This run uses the ASAP7 PDK with modified .lib files. The gates' delay, capacitance and power values were changed, so the results differ from those of the original ASAP7. The other PDK files (.lef, .gds, wire RC) are unchanged.

===== config.mk =====
export PLATFORM = asap7
export DESIGN_NAME = f6_layer_sched
export DESIGN_NICKNAME = d
export VERILOG_FILES = /design/src/rtl/f6_pkg.sv /design/src/rtl/f6_beat_cnt.sv /design/src/rtl/f6_layer_sched.sv
export SDC_FILE = /design/constraint.sdc
export NUM_CORES = 1
export LEC_CHECK = 0
export BUFFER_PORTS_ARGS = -buffer_cell BUFx3_ASAP7_75t_R
export CAP_MARGIN = 20
export CORE_MARGIN = 3
export CORE_UTILIZATION = 40
export CORNER = WC
export DETAILED_ROUTE_END_ITERATION = 8
export HOLD_SLACK_MARGIN = 6.0
export MAX_ROUTING_LAYER = M5
export PLACE_DENSITY = 0.72
export REMOVE_ABC_BUFFERS = 1
export SLEW_MARGIN = 20
export SYNTH_ARGS = -nofsm -noshare
export SYNTH_HDL_FRONTEND = slang
export SYNTH_SLANG_ARGS = --single-unit
export WC_NLDM_LIB_FILES = /design/modified/asap7sc7p5t_AO_RVT_SS_nldm_211120.lib /design/modified/asap7sc7p5t_INVBUF_RVT_SS_nldm_220122.lib /design/modified/asap7sc7p5t_OA_RVT_SS_nldm_211120.lib /design/modified/asap7sc7p5t_SIMPLE_RVT_SS_nldm_211120.lib /design/modified/asap7sc7p5t_SEQ_RVT_SS_nldm_220123.lib

===== constraint.sdc =====
# times in ps, capacitances in fF
create_clock -name i_sclk -period 730 [get_ports i_sclk]
set_input_delay 146 -clock i_sclk [delete_from_list [all_inputs] [get_ports i_sclk]]
set_output_delay 146 -clock i_sclk [all_outputs]
set_load 0.5 [all_outputs]

===== src/rtl/f6_pkg.sv =====
// Shared definitions for the F6 fully-connected layer sequencer.
// Contents: FSM state enum, default layer geometry, and the per-neuron beat
// count (weights plus optional bias slot).
// Macro: F6_BIAS_EN -- when defined, each neuron carries one extra bias beat.
package f6_pkg;

  typedef enum logic [1:0] {IDLE, LOAD, COMP, DONE} f6_state_t;

  localparam int F6_NW  = 120;
  localparam int F6_NUM = 84;

`ifdef F6_BIAS_EN
  localparam int F6_BIAS = 1;
`else
  localparam int F6_BIAS = 0;
`endif

  localparam int F6_BEATS = F6_NW + F6_BIAS;

  // Beats per neuron for an arbitrary weight count.
  function automatic int f6_beats(input int nw);
    return nw + F6_BIAS;
  endfunction

endpackage


===== src/rtl/f6_beat_cnt.sv =====
// Index counter with synchronous clear, increment and wrap.
// Ports:
//   i_sclk, i_rstn : clock, synchronous active-low reset
//   clr            : force count back to INIT
//   inc            : advance; wraps to INIT when at LAST
//   cnt            : current count
//   tc             : terminal flag, cnt == LAST
module f6_beat_cnt #(
  parameter logic [7:0] INIT = 8'd0,
  parameter logic [7:0] LAST = 8'd0
) (
  input  logic       i_sclk,
  input  logic       i_rstn,
  input  logic       clr,
  input  logic       inc,
  output logic [7:0] cnt,
  output logic       tc
);

  assign tc = (cnt == LAST);

  always_ff @(posedge i_sclk) begin
    if (!i_rstn || clr) begin
      cnt <= INIT;
    end else if (inc) begin
      cnt <= tc ? INIT : cnt + 8'd1;
    end
  end

endmodule


===== src/rtl/f6_layer_sched.sv =====
// F6 layer sequencer: per neuron, stores the incoming weight stream into the
// weight buffer, then issues one MAC read beat per stored word.
// Macro: F6_BIAS_EN (via f6_pkg) adds a bias word at address NW per neuron.
// Ports:
//   i_sclk, i_rstn        : clock, synchronous active-low reset
//   i_start, i_abort      : run pulse / abandon-run level
//   s_w_valid/data/ready  : upstream weight stream
//   o_w_en/num/addr/weight: weight buffer write port (num is 1-based)
//   o_rd_addr, o_mac_*    : MAC read address and control strobes
//   o_busy, o_done        : status
//
// state | meaning
// IDLE  | waiting for i_start
// LOAD  | accepting weight beats for the current neuron
// COMP  | issuing one MAC beat per cycle, no stalls
// DONE  | final neuron finished; o_done is raised on the way back to IDLE
module f6_layer_sched
  import f6_pkg::*;
#(
  parameter int WD  = 8,
  parameter int NW  = F6_NW,
  parameter int NUM = F6_NUM
) (
  input  logic          i_sclk,
  input  logic          i_rstn,
  input  logic          i_start,
  input  logic          i_abort,
  input  logic          s_w_valid,
  input  logic [WD-1:0] s_w_data,
  output logic          s_w_ready,
  output logic          o_w_en,
  output logic [7:0]    o_w_num,
  output logic [7:0]    o_w_addr,
  output logic [WD-1:0] o_weight,
  output logic [7:0]    o_rd_addr,
  output logic          o_mac_en,
  output logic          o_mac_clr,
  output logic          o_mac_last,
  output logic          o_busy,
  output logic          o_done
);

  localparam int         BEATS     = f6_beats(NW);
  localparam logic [7:0] BEAT_LAST = 8'(BEATS - 1);
  localparam logic [7:0] NUM_LAST  = 8'(NUM);

  f6_state_t  state;
  logic       hs;
  logic       beat_inc;
  logic       num_inc;
  logic       beat_tc;
  logic       num_tc;
  logic [7:0] beat;

  assign s_w_ready = (state == LOAD) && !i_abort;
  assign hs        = s_w_valid && s_w_ready;

  // The beat index serves both phases: accepted beats in LOAD, read beats in COMP.
  assign beat_inc = hs || ((state == COMP) && !i_abort);
  assign num_inc  = (state == COMP) && beat_tc && !i_abort;

  f6_beat_cnt #(.INIT(8'd0), .LAST(BEAT_LAST)) u_beat_cnt (
    .i_sclk (i_sclk),
    .i_rstn (i_rstn),
    .clr    (i_abort),
    .inc    (beat_inc),
    .cnt    (beat),
    .tc     (beat_tc)
  );

  // Neuron index wraps from NUM back to 1 as the last neuron completes.
  f6_beat_cnt #(.INIT(8'd1), .LAST(NUM_LAST)) u_num_cnt (
    .i_sclk (i_sclk),
    .i_rstn (i_rstn),
    .clr    (i_abort),
    .inc    (num_inc),
    .cnt    (o_w_num),
    .tc     (num_tc)
  );

  always_ff @(posedge i_sclk) begin
    if (!i_rstn || i_abort) begin
      state      <= IDLE;
      o_w_en     <= 1'b0;
      o_w_addr   <= '0;
      o_weight   <= '0;
      o_rd_addr  <= '0;
      o_mac_en   <= 1'b0;
      o_mac_clr  <= 1'b0;
      o_mac_last <= 1'b0;
      o_busy     <= 1'b0;
      o_done     <= 1'b0;
    end else begin
      o_w_en     <= hs;
      o_mac_en   <= 1'b0;
      o_mac_clr  <= 1'b0;
      o_mac_last <= 1'b0;
      o_done     <= 1'b0;
      if (hs) begin
        o_w_addr <= beat;
        o_weight <= s_w_data;
      end
      case (state)
        IDLE: begin
          if (i_start) begin
            state  <= LOAD;
            o_busy <= 1'b1;
          end
        end
        LOAD: begin
          if (hs && beat_tc) state <= COMP;
        end
        COMP: begin
          o_mac_en   <= 1'b1;
          o_rd_addr  <= beat;
          o_mac_clr  <= (beat == 8'd0);
          o_mac_last <= beat_tc;
          if (beat_tc) state <= num_tc ? DONE : LOAD;
        end
        DONE: begin
          state  <= IDLE;
          o_busy <= 1'b0;
          o_done <= 1'b1;
        end
        default: state <= IDLE;
      endcase
    end
  end

endmodule


===== asap7_excerpts/config.mk =====
# Excerpt of asap7/config.mk
# The design's config.mk overrides what is set with ?=.
export DONT_USE_CELLS          = *x1p*_ASAP7* *xp*_ASAP7*
export DONT_USE_CELLS          += SDF* ICG*
export IO_PLACER_H             ?= M4
export IO_PLACER_V             ?= M5
export MIN_ROUTING_LAYER       ?= M2
export MIN_CLK_ROUTING_LAYER   ?= M4
export MAX_ROUTING_LAYER       ?= M7

===== asap7_excerpts/tech.lef =====
# Excerpt of asap7/lef/asap7_tech_1x_201209.lef
LAYER M2
  TYPE ROUTING ;
  DIRECTION HORIZONTAL ;
  WIDTH 0.018 ;
  PITCH 0.045 0.036 ;
END M2
LAYER M3
  TYPE ROUTING ;
  DIRECTION VERTICAL ;
  PITCH 0.036 ;
  WIDTH 0.018 ;
END M3
LAYER M4
  TYPE ROUTING ;
  DIRECTION HORIZONTAL ;
  PITCH 0.048 ;
  WIDTH 0.024 ;
END M4
LAYER M5
  TYPE ROUTING ;
  DIRECTION VERTICAL ;
  PITCH 0.048 ;
  WIDTH 0.024 ;
END M5
LAYER M6
  TYPE ROUTING ;
  DIRECTION HORIZONTAL ;
  PITCH 0.064 ;
  WIDTH 0.032 ;
END M6
LAYER M7
  TYPE ROUTING ;
  DIRECTION VERTICAL ;
  PITCH 0.064 ;
  WIDTH 0.032 ;
  TYPE ROUTING ;
  DIRECTION VERTICAL ;
END M7
# Excerpt of asap7/lef/asap7sc7p5t_28_R_1x_220121a.lef
SITE asap7sc7p5t
  CLASS CORE ;
  SIZE 0.054 BY 0.270 ;
END asap7sc7p5t

===== asap7_excerpts/setRC.tcl =====
# Excerpt of asap7/setRC.tcl
# kohm/um and fF/um, for estimates until the routed wires are extracted.
set_layer_rc -layer M2 -resistance 4.62311E-02 -capacitance 1.84542E-01
set_layer_rc -layer M3 -resistance 3.63251E-02 -capacitance 1.53955E-01
set_layer_rc -layer M4 -resistance 2.03083E-02 -capacitance 1.89434E-01
set_layer_rc -layer M5 -resistance 1.93005E-02 -capacitance 1.71593E-01
set_layer_rc -layer M6 -resistance 1.18619E-02 -capacitance 1.76146E-01
set_layer_rc -layer M7 -resistance 1.25311E-02 -capacitance 1.47030E-01
set_wire_rc -signal -resistance 3.23151E-02 -capacitance 1.73323E-01
set_wire_rc -clock -resistance 5.13971E-02 -capacitance 1.44549E-01

===== asap7_excerpts/modified/cells.lib =====
/* modified .lib: these are not the original PDK's values */
/* An excerpt, not the whole library; the values are the modified ones that the flow read. It holds,
   for a selection of cell families, the type with the most instances after synthesis of run 1. It
   also covers part of the worst setup path after layout of run 1. Some of that path's arcs have
   their delay table, with only the index points near the path's slews and loads. The other tables
   are samples, cut to their first index points. All files have the units and conditions of the
   first. Other cells, attributes and tables are omitted. */
/* /design/modified/asap7sc7p5t_AO_RVT_SS_nldm_211120.lib (modified) */
library (asap7sc7p5t_AO_RVT_SS_nldm_211120) {
  delay_model : table_lookup;
  capacitive_load_unit (1,ff);
  leakage_power_unit : "1pW";
  time_unit : "1ps";
  voltage_unit : "1V";
  nom_voltage : 0.63;
  lu_table_template (delay_template_7x7_x1) {
    variable_1 : input_net_transition;
    variable_2 : total_output_net_capacitance;
  }
  cell (AO21x1_ASAP7_75t_R) {
    area : 0.08748;
    leakage_power () {
      value : 1100.94;
    }
    pin (Y) {
      direction : output;
      function : "(A1 * A2) + (B)";
      max_capacitance : 46.08;
      timing () {
        related_pin : "A1";
        timing_sense : positive_unate;
        timing_type : combinational;
        cell_rise (delay_template_7x7_x1) {
          index_1 ("5, 10");
          index_2 ("0.72, 1.44");
          values ( \
            "13.0011, 15.7677", \
            "13.6664, 16.4346" \
          );
        }
      }
    }
    pin (A1) {
      direction : input;
      capacitance : 0.637987;
      rise_capacitance : 0.637987;
      fall_capacitance : 0.628754;
    }
    pin (A2) {
      direction : input;
      capacitance : 0.655032;
      rise_capacitance : 0.654737;
      fall_capacitance : 0.655032;
    }
    pin (B) {
      direction : input;
      capacitance : 0.656135;
      rise_capacitance : 0.651423;
      fall_capacitance : 0.656135;
    }
  }
}
/* /design/modified/asap7sc7p5t_INVBUF_RVT_SS_nldm_220122.lib (modified) */
library (asap7sc7p5t_INVBUF_RVT_SS_nldm_211120) {
  lu_table_template (delay_template_7x7_x1) {
    variable_1 : input_net_transition;
    variable_2 : total_output_net_capacitance;
  }
  power_lut_template (power_template_7x7_x1) {
    variable_1 : input_transition_time;
    variable_2 : total_output_net_capacitance;
  }
  cell (BUFx2_ASAP7_75t_R) {
    area : 0.0729;
    leakage_power () {
      value : 2206.5;
    }
    pin (Y) {
      direction : output;
      function : "A";
      max_capacitance : 92.16;
    }
    pin (A) {
      direction : input;
      capacitance : 0.592605;
      rise_capacitance : 0.592605;
      fall_capacitance : 0.592459;
    }
  }
  cell (BUFx3_ASAP7_75t_R) {
    area : 0.08748;
    pin (Y) {
      direction : output;
      function : "A";
      max_capacitance : 92.16;
      timing () {
        related_pin : "A";
        timing_sense : positive_unate;
        timing_type : combinational;
        cell_rise (delay_template_7x7_x1) {
          index_1 ("20, 40, 80");
          index_2 ("1.44, 2.88");
          values ( \
            "19.543, 22.2315", \
            "24.371, 27.0904", \
            "31.3563, 34.1879" \
          );
        }
      }
    }
    pin (A) {
      direction : input;
      capacitance : 0.687617;
      rise_capacitance : 0.687558;
      fall_capacitance : 0.687617;
    }
  }
  cell (INVx1_ASAP7_75t_R) {
    area : 0.04374;
    leakage_power () {
      value : 537.44;
    }
    pin (Y) {
      direction : output;
      function : "!A";
      max_capacitance : 46.08;
      timing () {
        related_pin : "A";
        timing_sense : negative_unate;
        timing_type : combinational;
        cell_rise (delay_template_7x7_x1) {
          index_1 ("40, 80");
          index_2 ("5.76, 11.52");
          values ( \
            "38.7428, 64.4121", \
            "49.3769, 75.1261" \
          );
        }
      }
      internal_power () {
        related_pin : "A";
        rise_power (power_template_7x7_x1) {
          index_1 ("5, 10");
          index_2 ("0.72, 1.44, 2.88");
          values ( \
            "0.107384, 0.109042, 0.11022", \
            "0.104314, 0.106677, 0.108066" \
          );
        }
      }
    }
    pin (A) {
      direction : input;
      capacitance : 0.549828;
      rise_capacitance : 0.549828;
      fall_capacitance : 0.549206;
    }
  }
}
/* /design/modified/asap7sc7p5t_OA_RVT_SS_nldm_211120.lib (modified) */
library (asap7sc7p5t_OA_RVT_SS_nldm_211120) {
  lu_table_template (delay_template_7x7_x1) {
    variable_1 : input_net_transition;
    variable_2 : total_output_net_capacitance;
  }
  power_lut_template (power_template_7x7_x1) {
    variable_1 : input_transition_time;
    variable_2 : total_output_net_capacitance;
  }
  cell (OA211x2_ASAP7_75t_R) {
    area : 0.11664;
    leakage_power () {
      value : 2199.83;
    }
    pin (Y) {
      direction : output;
      function : "(A1 * B * C) + (A2 * B * C)";
      max_capacitance : 92.16;
      timing () {
        related_pin : "A1";
        timing_sense : positive_unate;
        timing_type : combinational;
        cell_rise (delay_template_7x7_x1) {
          index_1 ("5, 10");
          index_2 ("1.44, 2.88, 5.76");
          values ( \
            "29.1321, 34.156, 42.5655", \
            "30.2005, 35.212, 43.6317" \
          );
        }
      }
      internal_power () {
        related_pin : "C";
        when : "(!A1 * A2 * B)";
        rise_power (power_template_7x7_x1) {
          index_1 ("5, 10");
          index_2 ("1.44, 2.88");
          values ( \
            "0.154298, 0.158342", \
            "0.153573, 0.157628" \
          );
        }
      }
    }
    pin (A1) {
      direction : input;
      capacitance : 0.484194;
      rise_capacitance : 0.481558;
      fall_capacitance : 0.484194;
    }
    pin (A2) {
      direction : input;
      capacitance : 0.515101;
      rise_capacitance : 0.515101;
      fall_capacitance : 0.51462;
    }
    pin (B) {
      direction : input;
      capacitance : 0.390488;
      rise_capacitance : 0.390488;
      fall_capacitance : 0.38513;
    }
    pin (C) {
      direction : input;
      capacitance : 0.401417;
      rise_capacitance : 0.401417;
      fall_capacitance : 0.394048;
    }
  }
}
/* /design/modified/asap7sc7p5t_SIMPLE_RVT_SS_nldm_211120.lib (modified) */
library (asap7sc7p5t_SIMPLE_RVT_SS_nldm_211120) {
  lu_table_template (delay_template_7x7_x1) {
    variable_1 : input_net_transition;
    variable_2 : total_output_net_capacitance;
  }
  cell (AND2x2_ASAP7_75t_R) {
    area : 0.08748;
    leakage_power () {
      value : 1671.26;
    }
    pin (Y) {
      direction : output;
      function : "(A * B)";
      max_capacitance : 92.16;
    }
    pin (A) {
      direction : input;
      capacitance : 0.460921;
      rise_capacitance : 0.460921;
      fall_capacitance : 0.450269;
    }
    pin (B) {
      direction : input;
      capacitance : 0.5051;
      rise_capacitance : 0.504585;
      fall_capacitance : 0.5051;
    }
  }
  cell (AND3x1_ASAP7_75t_R) {
    area : 0.08748;
    pin (Y) {
      direction : output;
      function : "(A * B * C)";
      max_capacitance : 46.08;
      timing () {
        related_pin : "A";
        timing_sense : positive_unate;
        timing_type : combinational;
        cell_rise (delay_template_7x7_x1) {
          index_1 ("40, 80, 160");
          index_2 ("0.72, 1.44");
          values ( \
            "37.5981, 42.8058", \
            "45.6161, 50.9663", \
            "57.1438, 62.6327" \
          );
        }
      }
    }
    pin (A) {
      direction : input;
      capacitance : 0.565128;
      rise_capacitance : 0.563457;
      fall_capacitance : 0.565128;
    }
    pin (B) {
      direction : input;
      capacitance : 0.526467;
      rise_capacitance : 0.526467;
      fall_capacitance : 0.517044;
    }
    pin (C) {
      direction : input;
      capacitance : 0.525653;
      rise_capacitance : 0.525653;
      fall_capacitance : 0.514409;
    }
  }
  cell (NAND2x1_ASAP7_75t_R) {
    area : 0.08748;
    leakage_power () {
      value : 1152.49;
    }
    pin (Y) {
      direction : output;
      function : "(!A) + (!B)";
      max_capacitance : 46.08;
      timing () {
        related_pin : "A";
        timing_sense : negative_unate;
        timing_type : combinational;
        cell_rise (delay_template_7x7_x1) {
          index_1 ("5, 10, 20");
          index_2 ("0.72, 1.44, 2.88");
          values ( \
            "10.4164, 13.7193, 20.1859", \
            "11.5605, 14.8918, 21.3852", \
            "14.0223, 17.3334, 23.827" \
          );
        }
      }
    }
    pin (A) {
      direction : input;
      capacitance : 0.776915;
      rise_capacitance : 0.776915;
      fall_capacitance : 0.749633;
    }
    pin (B) {
      direction : input;
      capacitance : 0.776533;
      rise_capacitance : 0.776456;
      fall_capacitance : 0.776533;
    }
  }
  cell (NOR2x1_ASAP7_75t_R) {
    area : 0.08748;
    leakage_power () {
      value : 1203.75;
    }
    pin (Y) {
      direction : output;
      function : "(!A * !B)";
      max_capacitance : 46.08;
      timing () {
        related_pin : "A";
        timing_sense : negative_unate;
        timing_type : combinational;
        cell_rise (delay_template_7x7_x1) {
          index_1 ("5, 10, 20");
          index_2 ("0.72, 1.44");
          values ( \
            "10.0402, 13.3883", \
            "11.2153, 14.5882", \
            "13.2496, 16.6477" \
          );
        }
      }
    }
    pin (A) {
      direction : input;
      capacitance : 0.940205;
      rise_capacitance : 0.913092;
      fall_capacitance : 0.940205;
    }
    pin (B) {
      direction : input;
      capacitance : 0.955654;
      rise_capacitance : 0.955654;
      fall_capacitance : 0.953931;
    }
  }
  cell (OR3x1_ASAP7_75t_R) {
    area : 0.08748;
    leakage_power () {
      value : 745.079;
    }
    pin (Y) {
      direction : output;
      function : "(A) + (B) + (C)";
      max_capacitance : 46.08;
      timing () {
        related_pin : "A";
        timing_sense : positive_unate;
        timing_type : combinational;
        cell_rise (delay_template_7x7_x1) {
          index_1 ("5, 10, 20");
          index_2 ("0.72, 1.44");
          values ( \
            "11.743, 14.7179", \
            "12.8076, 15.7971", \
            "14.9306, 17.9043" \
          );
        }
      }
    }
    pin (A) {
      direction : input;
      capacitance : 0.576638;
      rise_capacitance : 0.576638;
      fall_capacitance : 0.575861;
    }
    pin (B) {
      direction : input;
      capacitance : 0.536448;
      rise_capacitance : 0.529524;
      fall_capacitance : 0.536448;
    }
    pin (C) {
      direction : input;
      capacitance : 0.536995;
      rise_capacitance : 0.527614;
      fall_capacitance : 0.536995;
    }
  }
  cell (XNOR2x2_ASAP7_75t_R) {
    area : 0.16038;
    leakage_power () {
      value : 1836.78;
    }
    pin (Y) {
      direction : output;
      function : "(A * B) + (!A * !B)";
      max_capacitance : 92.16;
      timing () {
        related_pin : "A";
        timing_sense : positive_unate;
        timing_type : combinational;
        when : "B";
        cell_rise (delay_template_7x7_x1) {
          index_1 ("5, 10");
          index_2 ("1.44, 2.88, 5.76");
          values ( \
            "23.5249, 27.8664, 35.3678", \
            "24.5012, 28.8443, 36.3464" \
          );
        }
      }
    }
    pin (A) {
      direction : input;
      capacitance : 1.09165;
      rise_capacitance : 1.09067;
      fall_capacitance : 1.09165;
    }
    pin (B) {
      direction : input;
      capacitance : 1.03914;
      rise_capacitance : 1.03914;
      fall_capacitance : 0.936114;
    }
  }
}
/* /design/modified/asap7sc7p5t_SEQ_RVT_SS_nldm_220123.lib (modified) */
library (asap7sc7p5t_SEQ_RVT_SS_nldm_220123) {
  lu_table_template (delay_template_7x7) {
    variable_1 : input_net_transition;
    variable_2 : total_output_net_capacitance;
  }
  power_lut_template (passive_power_template_7x1) {
    variable_1 : input_transition_time;
  }
  cell (DFFHQNx1_ASAP7_75t_R) {
    area : 0.2916;
    leakage_power () {
      value : 3368.62;
    }
    pin (QN) {
      direction : output;
      function : "IQN";
      max_capacitance : 46.08;
      timing () {
        related_pin : "CLK";
        timing_sense : non_unate;
        timing_type : rising_edge;
        cell_fall (delay_template_7x7) {
          index_1 ("40, 80, 160");
          index_2 ("5.76, 11.52");
          values ( \
            "94.8847, 119.217", \
            "103.171, 127.511", \
            "114.808, 139.176" \
          );
        }
      }
    }
    pin (CLK) {
      direction : input;
      capacitance : 0.379642;
      rise_capacitance : 0.379582;
      fall_capacitance : 0.379642;
      internal_power () {
        when : "(!D * !QN)";
        fall_power (passive_power_template_7x1) {
          index_1 ("5, 10, 20");
          values ( \
            "0.794292, 0.79059, 0.78338" \
          );
        }
      }
    }
    pin (D) {
      direction : input;
      capacitance : 0.446017;
      rise_capacitance : 0.446017;
      fall_capacitance : 0.440858;
    }
    ff (IQN,IQNN) {
      clocked_on : "CLK";
      next_state : "!D";
    }
  }
}

The following results are with the modified .lib, not the original.
-- After elaboration in Yosys (flattened, before gate mapping)
Cells that the tools add are included.
- muxes and demuxes: 11
- add/sub/neg operators: 2
- eq/ne operators: 8
- reductions and logical operators: 16
- bitwise gates (word level): 1
- operators with widths (kind ; number):
    adder 8 x 1 -> 8 bit, second input constant ; 2
    equality test 8 x 7 -> 1 bit, second input constant ; 2
    two-way mux 8 bit ; 2
    logical NOT 8 bit ; 1
    two-way mux 2 bit ; 4
    one-hot mux 2 bit (4 select lines) ; 1
    logical AND 1 bit ; 6
    equality test 2 bit, second input constant ; 2
    != test 2 bit, second input constant ; 2
    two-way mux 1 bit ; 3
    AND reduction 3 bit ; 1
    equality test 2 x 1 -> 1 bit, second input constant ; 1
    logical NOT 1 bit ; 2
    logical NOT 2 bit ; 1
    logical OR 1 bit ; 2
    != test 2 x 1 -> 1 bit, second input constant ; 1
    one-hot mux 1 bit (2 select lines) ; 1
    AND reduction 2 bit ; 1
    nonzero test 2 bit ; 1
    OR reduction 2 bit ; 1
    inverter 1 bit ; 1
- register bits: 48
- output and inout bits: 39
- logic and storage cells: 50

-- Depth between registers and ports, before layout
Gate-level depths: netlist of run 1.
- depth after elaboration: 6
- depth in mapped cells: 6

-- Hierarchy
Synthesis of run 1 repeated with hierarchy kept, for this count alone.
- cells, all modules: 250
- area, all modules: 32.513 um^2
- modules (own cells, without submodules) (module ; times used ; area each (um^2) ; cells an instance ; sequential area each (um^2)):
    f6_layer_sched ; 1 ; 20.164 ; 154 ; 9.331
    f6_beat_cnt at u_beat_cnt ; 1 ; 6.342 ; 50 ; 2.333
    f6_beat_cnt at u_num_cnt ; 1 ; 6.007 ; 46 ; 2.333

-- Least setup slack after synthesis of run 1
Ideal clock, no wire load.
- kind: input to register
- from: input i_abort
- to: register o_mac_clr
- data required time: 706.7 ps
- library setup time: 23.3 ps
- buffers on the path: 0
- arrival time: 317.9 ps
- path slack: 388.7 ps
- cell stages on the path: 5
- path through: INVx1 AND2x2 AND2x4 AND5x1 AND5x1
- word-level cells in the longest chain between the ends: 2
- RTL lines (element ; RTL line ; source):
    start, declared ; f6_layer_sched.sv:27 ; input logic i_abort,
    logical OR 1 bit ; f6_layer_sched.sv:82 ; if (!i_rstn || i_abort) begin
    OR reduction 2 bit (no source line) ; - ;
    end signal, assigned ; f6_layer_sched.sv:116 ; o_mac_clr <= (beat == 8'd0);
    end, declared ; f6_layer_sched.sv:37 ; output logic o_mac_clr,
Every way passes these cells.
A chain may end at the register's enable or synchronous reset.

-- Worst setup path in the final report of run 1
- from: register state[0]
- to: output s_w_ready
- word-level cells in the longest chain between the ends: 2
- RTL lines (element ; RTL line ; source):
    start, declared ; f6_layer_sched.sv:47 ; f6_state_t state;
    start signal, assigned ; f6_layer_sched.sv:118 ; if (beat_tc) state <= num_tc ? DONE : LOAD;
    equality test 2 x 1 -> 1 bit ; f6_layer_sched.sv:55 ; assign s_w_ready = (state == LOAD) && !i_abort;
    logical AND 1 bit ; f6_layer_sched.sv:55 ;
    end, declared ; f6_layer_sched.sv:30 ; output logic s_w_ready,
Every way passes these cells.

-- Use of the excerpt's cells after synthesis of run 1
- instances and area (cell type ; number ; area (um^2)):
    INVx1 ; 50 ; 2.187
    DFFHQNx1 ; 48 ; 13.997
    OA211x2 ; 28 ; 3.266
    NAND2x1 ; 21 ; 1.837
    OR3x1 ; 14 ; 1.225
    BUFx2 ; 10 ; 0.729
    AND2x2 ; 8 ; 0.700
    AO21x1 ; 7 ; 0.612
    AND3x1 ; 5 ; 0.437
    NOR2x1 ; 5 ; 0.437
    XNOR2x2 ; 3 ; 0.481
    types not in the excerpt (18) ; 43 ; 5.088
    total ; 242 ; 30.997

-- Cell delays on the worst setup path of the routed design of run 1
Extracted parasitics: loads include the wires, and delays are computed at the effective capacitance, not at the whole load.
- kind: register to output
- clock arrival at the launching flip-flop: 56.2 ps
- arc by arc (cell type ; arc ; transitions ; wire delay to the input (ps) ; slew at the input (ps) ; fanout ; load capacitance (fF) ; cell delay (ps) ; output arrival (ps)):
    DFFHQNx1 ; CLK to QN ; rise to fall ; 0.0 ; 40.2 ; 8 ; 6.28 ; 96.9 ; 153.1
    INVx1 ; A to Y ; fall to rise ; 0.2 ; 69.3 ; 11 ; 8.75 ; 59.3 ; 212.6
    AND3x1 ; A to Y ; rise to rise ; 1.4 ; 97.3 ; 1 ; 0.74 ; 48.3 ; 262.3
    BUFx3 ; A to Y ; rise to rise ; 0.1 ; 20.2 ; 1 ; 1.01 ; 18.8 ; 281.1
- arrival time: 281.3 ps
- data required time: 584.0 ps
- path slack: 302.7 ps

The following results are with the modified .lib, not the original.
==> impl_metrics.env, run 1 <==
export IMPL_status="finished, final reports clean"
export IMPL_drc=0
export IMPL_critPathCaptureType="output port"
export IMPL_numClockSinks=48
export IMPL_ir_worst_vdd_uv=1493
export IMPL_cp_max_fo=11
export IMPL_clkLatencyLatePin_ps=59
export IMPL_portBuffers=51
export IMPL_clk_path_buf_depth=2
export IMPL_ys_seq_elements=48
export IMPL_vias_per_cell=6.093
export IMPL_arrival_ps=281
export IMPL_antenna_cells=0
export IMPL_gp_congestion=0.5310
export IMPL_dp_cells=344
export IMPL_layout_commonest_cell="BUFx3"
export IMPL_cts_max_level=2
export IMPL_synth_cell_area_sq_um=31.00
export IMPL_cp_start_kind="flip-flop"
export IMPL_async_flop_share=0
export IMPL_cts_resized=0
export IMPL_post_dp_cell_area_sq_um=36.39
export IMPL_fin_crit_sh=0.5853
export IMPL_grt_usage=0.04609
export IMPL_die_h_um=14.80
export IMPL_area_growth_pct=20.56
export IMPL_postLayoutCellArea_sq_um=37.37
export IMPL_maxSlewHeadroom=0.4707
export IMPL_power_density_mw_per_mm2=4008
export IMPL_vias=2157
export IMPL_worstSetupPathType="flip-flop to output port"
export IMPL_rsz0062_at_grt="no"
export IMPL_first_global_vias=1945
export IMPL_nets=304
export IMPL_drt_pass1_iterations=3
export IMPL_drive_gt1_frac=0.4007
export IMPL_ys_types=29
export IMPL_layout_common_cells="BUFx3 (51), INVx1 (50), DFFHQNx1 (48), OA211x2 (28), NAND2x1 (21)"
export IMPL_cts_made_buffers=5
export IMPL_fmax_mhz=2340
export IMPL_skew_ps=7.106
export IMPL_wl_per_cell_um=1.816
export IMPL_slew_violations=0
export IMPL_die_x_um=14.80
export IMPL_stdcell_count=354
export IMPL_core_area_sq_um=73.22
export IMPL_tightest_slew_ps=169.4
export IMPL_fin_tns_setup_ps=0
export IMPL_netlist_instances=242
export IMPL_totalPowerFinal_mw=0.1498
export IMPL_leakage_nw=562.3
export IMPL_synthDominantCellAreaShare=0.4516
export IMPL_hpwl_um=501.8
export IMPL_num_rows=31
export IMPL_clk_pin_slew_ps=40
export IMPL_num_io_pins=52
export IMPL_cts_setup_buffers=0
export IMPL_synth_area_per_cell_sq_um=0.1281
export IMPL_cts_tree="built"
export IMPL_grt_pass1_wl_um=997
export IMPL_wl_um=643
export IMPL_setup_viol=0
export IMPL_cts_root_buf="BUFx2"
export IMPL_finalHoldViolCount=0
export IMPL_cp_data_required_time_ps=584
export IMPL_die_area_sq_um=219.1
export IMPL_finalCoreUtilization=0.5104
export IMPL_cts_hold_buf=0
export IMPL_synth_warnings=1
export IMPL_yosys_area_top_type="DFFHQNx1"
export IMPL_synth_seq_area_share=0.4516
export IMPL_period_minus_slack_ps=427.3
export IMPL_maxCapViolCount=0
export IMPL_grt_max_degree=40
export IMPL_ys_flop_type="DFFHQNx1"
export IMPL_grt_overflow_total=0
export IMPL_ant_nets=0
export IMPL_drt_first_iter_violations=53
export IMPL_synth_area_leaders="DFFHQNx1 (45%), OA211x2 (11%), INVx1 (7.1%)"
export IMPL_initial_utilization=0.4233
export IMPL_min_path_type="flip-flop to flip-flop"
stage by stage:
stage	hold WS, ps	setup slack (ps)
floorplan	66.31	324.8
global placement	68.86	273.5
detailed placement	72.25	271.3
CTS	71.19	300.4
global route	74.34	282.9
finish	71.49	302.7
sequential cells by signal, summed over array words and instances, names as in the netlist:
| name | cells |
|---|---|
| o_rd_addr | 8 |
| o_w_addr | 8 |
| o_weight | 8 |
| u_beat_cnt.cnt | 8 |
| u_num_cnt.cnt | 8 |
| state | 2 |
| o_busy | 1 |
| o_done | 1 |
| o_mac_clr | 1 |
| o_mac_en | 1 |
| o_mac_last | 1 |
| o_w_en | 1 |
synth_stat cells, drive strengths merged (2+ instances only):
cell type,n
BUF,11
NAND2,21
OA211,28
OR2,5
OR4,4
OAI21,9
OA21,4
XNOR2,5
AND3,6
INV,51
AND5,2
AND2,11
DFFHQN,48
OR3,15
AOI21,3
AO21,7
NOR2,5
AND4,3
OR5,2
where the power goes:
part,total [mW],switching (mW),internal [mW]
registers,0.108,0.000317,0.108
logic,0.00681,0.00249,0.00389
clock network,0.0346,0.0174,0.0171
worst max-delay path: stages (launching register included):
cell and delay [ps]:
DFFHQNx1 97, INVx1 59, AND3x1 48, BUFx3 19
worst paths after layout:
kind	slack (ps)	endpoint	from	cells after the start
min reg2reg	71	u_num_cnt.cnt[2]	u_num_cnt.cnt[2]	2
min	71	u_num_cnt.cnt[2]	u_num_cnt.cnt[2]	2
max	303	s_w_ready	state[0]	3
max reg2reg	387	o_mac_clr	state[1]	5
cell type report:
cell class,instances,area (sq um)
Multi-Input combinational cell,132,13.88
Clock inverter,1,0.08748
Clock buffer,7,0.5978
Sequential cell,48,14.00
Timing Repair Buffer,53,4.753
Inverter,51,2.245
Tap cell,62,1.808
Fill cell,418,35.85
logic make-up (layout without fill, tap and decap cells):
family / count (synthesis) / in the layout / synth area share
xor gates and xnor gates: 5 / 5 / 0.02681
buffers and inverters: 62 / 112 / 0.1007
DFF: 48 / 48 / 0.4516
and+or+nand+nor: 74 / 74 / 0.2258
AOI/OAI and AO/OA: 53 / 53 / 0.1952
layer usage:
layer,wire length (um),GRT usage
M3,282,0.06416
M6,0,-
M7,0,-
M2,271,0.08159
M4,68,0.01718
M5,20,0.009846
No activity file was read; power rests on OpenSTA's default activity.
==> run 2: changes to the inputs <==
ABC_AREA = 1   (was default)
PLACE_DENSITY = 0.74   (was 0.72)
clock period = 350 ps   (was 730 ps; I/O delays follow)
The following results are with the modified .lib, not the original.
==> run 2 against run 1 <==
Compared with the run above:
- clock skew is 1.2 ps lower
- die area up 6.9%
- final cell count increased by 11%
- worst setup slack got worse by 260 ps
- core utilization fell by 1.3 points
- synthesized cell count is 13% higher
- register-to-register slack worse by 330 ps
==> impl_metrics.env, run 2 <==
export IMPL_status="finished, final reports clean"
export IMPL_synth_compound_area_frac=0.2644
export IMPL_ir_worst_vdd_uv=1998
export IMPL_cp_max_fo=5
export IMPL_synth_commonest_cells="INVx1 (55), DFFHQNx1 (48), OA21x2 (36)"
export IMPL_ys_seq_elements=48
export IMPL_maxSlewHeadroom=0.7136
export IMPL_fmax_mhz=3274
export IMPL_arrival_ps=235
export IMPL_synthAdderAreaFrac=0
export IMPL_hold_path_end="o_mac_last"
export IMPL_synth_comb_area_leader="compound AO/OA/AOI/OAI gates"
export IMPL_layout_commonest_cell="INVx1"
export IMPL_clk_path_buf_depth=2
export IMPL_totalPowerFinal_mw=0.3118
export IMPL_drt_first_iter_violations=24
export IMPL_finalHoldViolCount=0
export IMPL_area_growth_pct=18.28
export IMPL_die_area_sq_um=234.2
export IMPL_fill_cells=437
export IMPL_cts_setup_buffers=0
export IMPL_period_minus_slack_ps=305.4
export IMPL_synth_seq_area_share=0.4042
export IMPL_power_density_mw_per_mm2=7614
export IMPL_reg2reg_from="state[1]"
export IMPL_cp_data_required_time_ps=280
export IMPL_grt_max_degree=17
export IMPL_min_from="i_rstn"
export IMPL_ys_flop_type="DFFHQNx1"
export IMPL_vias_per_cell=5.632
export IMPL_worstHoldPathCells=3
export IMPL_first_global_vias=2128
export IMPL_pwr_share_clk=0.195
export IMPL_comb_power_share=0.075
export IMPL_synth_most_common_cell="INVx1"
export IMPL_regToRegSetupSlack_ps=58
export IMPL_maxCapViolCount=0
export IMPL_vias=2219
export IMPL_gp_congestion=0.5623
export IMPL_skew_ps=5.952
export IMPL_synth_area_per_cell_sq_um=0.1268
export IMPL_synth_cell_area_sq_um=34.63
export IMPL_antenna_cells=0
export IMPL_num_rows=33
export IMPL_num_io_pins=52
export IMPL_tightest_slew_ps=91.63
export IMPL_worstSetupPathType="flip-flop to output port"
export IMPL_setup_viol=0
export IMPL_cp_start_kind="flip-flop"
export IMPL_drc=0
export IMPL_grt_overflow_total=0
export IMPL_yosys_area_top_type="DFFHQNx1"
export IMPL_core_area_sq_um=82.27
export IMPL_rr_worst_depth=8
export IMPL_cts_max_level=2
export IMPL_grt_pass1_wl_um=1074
export IMPL_rsz0062_at_grt="no"
export IMPL_wl_um=676
export IMPL_clkLatencyLatePin_ps=58
export IMPL_portBuffers=51
export IMPL_die_h_um=15.30
export IMPL_cts_made_buffers=5
export IMPL_ant_nets=0
export IMPL_synthDominantCellAreaShare=0.4042
export IMPL_synthSimpleGateAreaFrac=0.2126
export IMPL_leakage_nw=562.6
export IMPL_numClockSinks=48
export IMPL_die_x_um=15.30
export IMPL_cts_root_buf="BUFx2"
export IMPL_p_sw_frac=0.1451
export IMPL_slew_violations=0
export IMPL_reg2reg_to="u_beat_cnt.cnt[5]"
export IMPL_initial_utilization=0.4209
export IMPL_fin_crit_sh=0.8726
export IMPL_cts_tree="built"
export IMPL_layout_common_cells="INVx1 (57), BUFx3 (54), DFFHQNx1 (48), OA21x2 (36), AOI21x1 (30)"
export IMPL_clk_pin_slew_ps=41
export IMPL_netlist_instances=273
export IMPL_grt_usage=0.04609
export IMPL_hpwl_um=571.9
export IMPL_wl_per_cell_um=1.716
export IMPL_seqPwrFrac=0.730
export IMPL_cts_hold_buf=0
export IMPL_drive_gt1_frac=0.3811
export IMPL_critPathCaptureType="output port"
export IMPL_p_int_mw=0.2660
export IMPL_synth_warnings=1
export IMPL_fin_tns_setup_ps=0
export IMPL_drt_pass1_iterations=2
export IMPL_ys_types=29
export IMPL_min_path_type="input pin to flip-flop"
export IMPL_nets=340
export IMPL_synth_area_leaders="DFFHQNx1 (40%), OA21x2 (11%), AOI21x1 (10%)"
export IMPL_async_flop_share=0
export IMPL_synthXorXnorAreaFrac=0.004632
export IMPL_switchingPower_mw=0.04525
export IMPL_cts_resized=0
-- run 2: cell types whose count changed after synthesis, sizes merged, moves of 12 or more --
cell and change:
AOI21 +27, NOR2 +20, OA211 -28, INV +12, OA21 +32
-- run 2: routing by layer --
metal,up-vias,GRT usage,wire (um),part of all wire
M7,-,-,0,0
M1,963,-,-,-
M5,0,0.01189,27,0.040
M4,33,0.01424,58,0.086
M2,1116,0.07830,280,0.41
M3,107,0.06776,310,0.46
M6,0,-,0,0
-- run 2: cell families after synthesis --
| family | after synthesis |
|---|---|
| DFF | 48 |
| buffers and inverters | 71 |
| AOI/OAI and AO/OA | 84 |
| and+or+nand+nor | 69 |
| xor gates and xnor gates | 1 |
-- run 2: power by group through the flow --
stage | combinational, mW | clock [mW] | sequential (mW)
after floorplan | 0.0147 | 0 | 0.237
after global placement | 0.0235 | 0 | 0.237
after detailed placement | 0.0235 | 0 | 0.237
after CTS | 0.0236 | 0.0628 | 0.228
after global routing | 0.0245 | 0.0661 | 0.227
final | 0.0233 | 0.0609 | 0.228
-- run 2: worst max-delay path, stage by stage, from the launching register on --
cell and delay [ps]:
DFFHQNx1 97, INVx4 19, NOR2x2 13, AND2x4 28
BUFx3 19
-- run 2: layout make-up --
class | instances | area, sq um | area share
clock buffer | 6 | 0.4520 | 0.01104
clock inverter | 2 | 0.08748 | 0.002136
inverter | 63 | 2.960 | 0.07227
multi-input combinational | 154 | 16.68 | 0.4073
sequential | 48 | 14.00 | 0.3418
tap | 66 | 1.925 | 0.04699
timing repair buffer | 55 | 4.855 | 0.1185
-- run 2: worst max-delay path by stage --
stage | from | to | slack (ps)
global placement | state[0] | u_num_cnt.cnt[4] | 70
detailed placement | state[1] | u_num_cnt.cnt[4] | 65
CTS | state[0] | s_w_ready | 41
finish | state[1] | s_w_ready | 45
global route | state[0] | s_w_ready | 33
floorplan | state[0] | o_w_addr[0] | 76
-- run 2: metrics by stage --
step	std cells	hold WS, ps	setup WS [ps]	util	instance area, sq um
3_3_place_gp	386	60.41	70.43	0.4912	40.42
6_report	394	32.39	44.60	0.4978	40.96
2_1_floorplan	265	58.47	76.08	-	33.64
3_5_place_dp	386	60.96	64.56	0.4912	40.42
4_1_cts	394	29.70	40.85	0.4978	40.96
5_1_grt	394	26.46	33.49	0.4978	40.96
==> run 3: changes to the inputs <==
ABC_AREA = default   (was 1)
The following results are with the modified .lib, not the original.
==> run 3 against run 2 <==
Compared with the run above:
- count of clock-buffer cells in the layout fell by 1
- clock power rose by 4.8%
- combinational power fell by 36%
- non-clock buffer count rose by 7
- register-to-register slack got worse by 26 ps
- hold slack improved by 0.14 ps
- critical path depth did not move
- via count fell by 1.9%
- worst setup slack got worse by 26 ps
==> impl_metrics.env, run 3 (same netlist as run 1, synthesis figures left out) <==
export IMPL_cp_data_required_time_ps=280
export IMPL_area_growth_pct=22.06
export IMPL_worstSetupPathType="flip-flop to output port"
export IMPL_layout_common_cells="BUFx3 (51), INVx1 (50), DFFHQNx1 (47), OA211x2 (28), NAND2x1 (21)"
export IMPL_cp_max_fo=10
export IMPL_clkLatencyLatePin_ps=60
export IMPL_numClockSinks=48
export IMPL_setup_viol=0
export IMPL_nets=313
export IMPL_grt_max_degree=39
export IMPL_critPathCaptureType="output port"
export IMPL_drive_gt1_frac=0.4219
export IMPL_wl_per_cell_um=1.802
export IMPL_rr_worst_depth=5
export IMPL_num_rows=31
export IMPL_antenna_cells=0
export IMPL_worst_slack_ps=18.64
export IMPL_place_ws_ps=37.41
export IMPL_grt_usage=0.04684
export IMPL_cp_start_kind="flip-flop"
export IMPL_fin_crit_sh=0.9467
export IMPL_arrival_ps=261
export IMPL_maxSlewHeadroom=0.6024
export IMPL_num_io_pins=52
export IMPL_clk_path_buf_depth=2
export IMPL_drc=0
export IMPL_cts_made_buffers=5
export IMPL_dr_wl_m4_um=78
export IMPL_maxCapViolCount=0
export IMPL_status="finished, final reports clean"
export IMPL_first_global_vias=1975
export IMPL_leakage_nw=568.7
export IMPL_slew_violations=0
export IMPL_clk_pin_slew_ps=46
export IMPL_cts_max_level=2
export IMPL_grt_overflow_total=0
export IMPL_fill_cells=388
export IMPL_stdcell_count=363
export IMPL_hold_ws_ps=32.53
export IMPL_drt_pass1_iterations=4
export IMPL_ir_worst_vdd_uv=2039
export IMPL_regToRegSetupSlack_ps=33
export IMPL_layout_commonest_cell="BUFx3"
export IMPL_wl_m3_um=267
export IMPL_die_x_um=14.80
export IMPL_reg2reg_to="u_num_cnt.cnt[6]"
export IMPL_post_dp_cell_area_sq_um=36.97
export IMPL_dp_cells=352
export IMPL_grt_pass1_wl_um=1006
export IMPL_ant_nets=0
export IMPL_period_minus_slack_ps=331.4
export IMPL_reg2reg_from="u_beat_cnt.cnt[4]"
export IMPL_hpwl_um=506.8
export IMPL_crit_start="state[0]"
export IMPL_vias=2176
export IMPL_cts_root_buf="BUFx2"
export IMPL_fmax_mhz=3018
export IMPL_routedLengthm2_um=272
export IMPL_wl_um=654
export IMPL_totalPowerFinal_mw=0.3043
export IMPL_skew_ps=6.725
export IMPL_core_area_sq_um=73.22
export IMPL_min_path_type="input pin to flip-flop"
export IMPL_gp_congestion=0.5356
export IMPL_postLayoutCellArea_sq_um=37.84
export IMPL_power_density_mw_per_mm2=8043
export IMPL_drt_first_iter_violations=60
export IMPL_cp_endpoint="s_w_ready"
export IMPL_tightest_slew_ps=127.2
export IMPL_die_area_sq_um=219.1
export IMPL_rsz0062_at_grt="no"
export IMPL_die_h_um=14.80
export IMPL_portBuffers=51
export IMPL_vias_per_cell=5.994
export IMPL_finalHoldViolCount=0
export IMPL_fin_tns_setup_ps=0
export IMPL_finalCoreUtilization=0.5167
export IMPL_cts_hold_buf=0
export IMPL_initial_utilization=0.4233
export IMPL_cts_tree="built"
export IMPL_min_from="i_rstn"
==> run 3: cell count changes in the layout (fill, tap and decap cells not counted), moves of 8 or more <==
cell	delta
OA21x2	-32
OA211x2	+28
BUFx2	+10
AOI21x1	-27
NOR2x1	-14
OAI21x1	+9
AO21x1	-8
==> run 3: cell type report <==
cell class,count,area [sq um],area share
clock buffer,5,0.3645,0.009634
clock inverter,3,0.2624,0.006936
inverter,51,2.245,0.05934
multi-input combinational,132,13.88,0.3669
sequential,48,14.01,0.3703
tap,62,1.808,0.04778
timing repair buffer,62,5.263,0.1391
==> run 3: repair_timing <==
| action | CTS | global route |
|---|---|---|
| endpoints found under the setup margin | 0 | 1 |
| gates resized for setup | 0 | 1 |
| setup buffers | 0 | 3 |
==> run 3: layer usage <==
layer / GRT usage / vias up / share of wire
M3: 0.06167 / 106 / 0.41
M2: 0.08102 / 1135 / 0.42
M6: - / 0 / 0
M5: 0.01505 / 0 / 0.054
M7: - / - / 0
M4: 0.01938 / 29 / 0.12
M1: - / 906 / -
==> run 3: worst min path at each step <==
stage	to	slack, ps	cells after the start
detailed placement	u_num_cnt.cnt[2]	69	2
CTS	o_mac_last	30	2
global placement	u_num_cnt.cnt[2]	70	2
finish	o_mac_last	33	2
floorplan	u_num_cnt.cnt[2]	66	2
global route	o_mac_last	28	2
==> run 3: where the power goes <==
part | total [mW] | switching, mW | leakage (nW) | internal [mW]
logic | 0.0148 | 0.00555 | 429 | 0.00883
clock network | 0.0638 | 0.0393 | 8.74 | 0.0245
registers | 0.226 | 0.000428 | 131 | 0.225
==> run 3: critical path, stage by stage (launching register included) <==
cell,delay (ps)
DFFHQNx2,85
INVx1,18
BUFx2,39
AND3x1,40
BUFx3,19
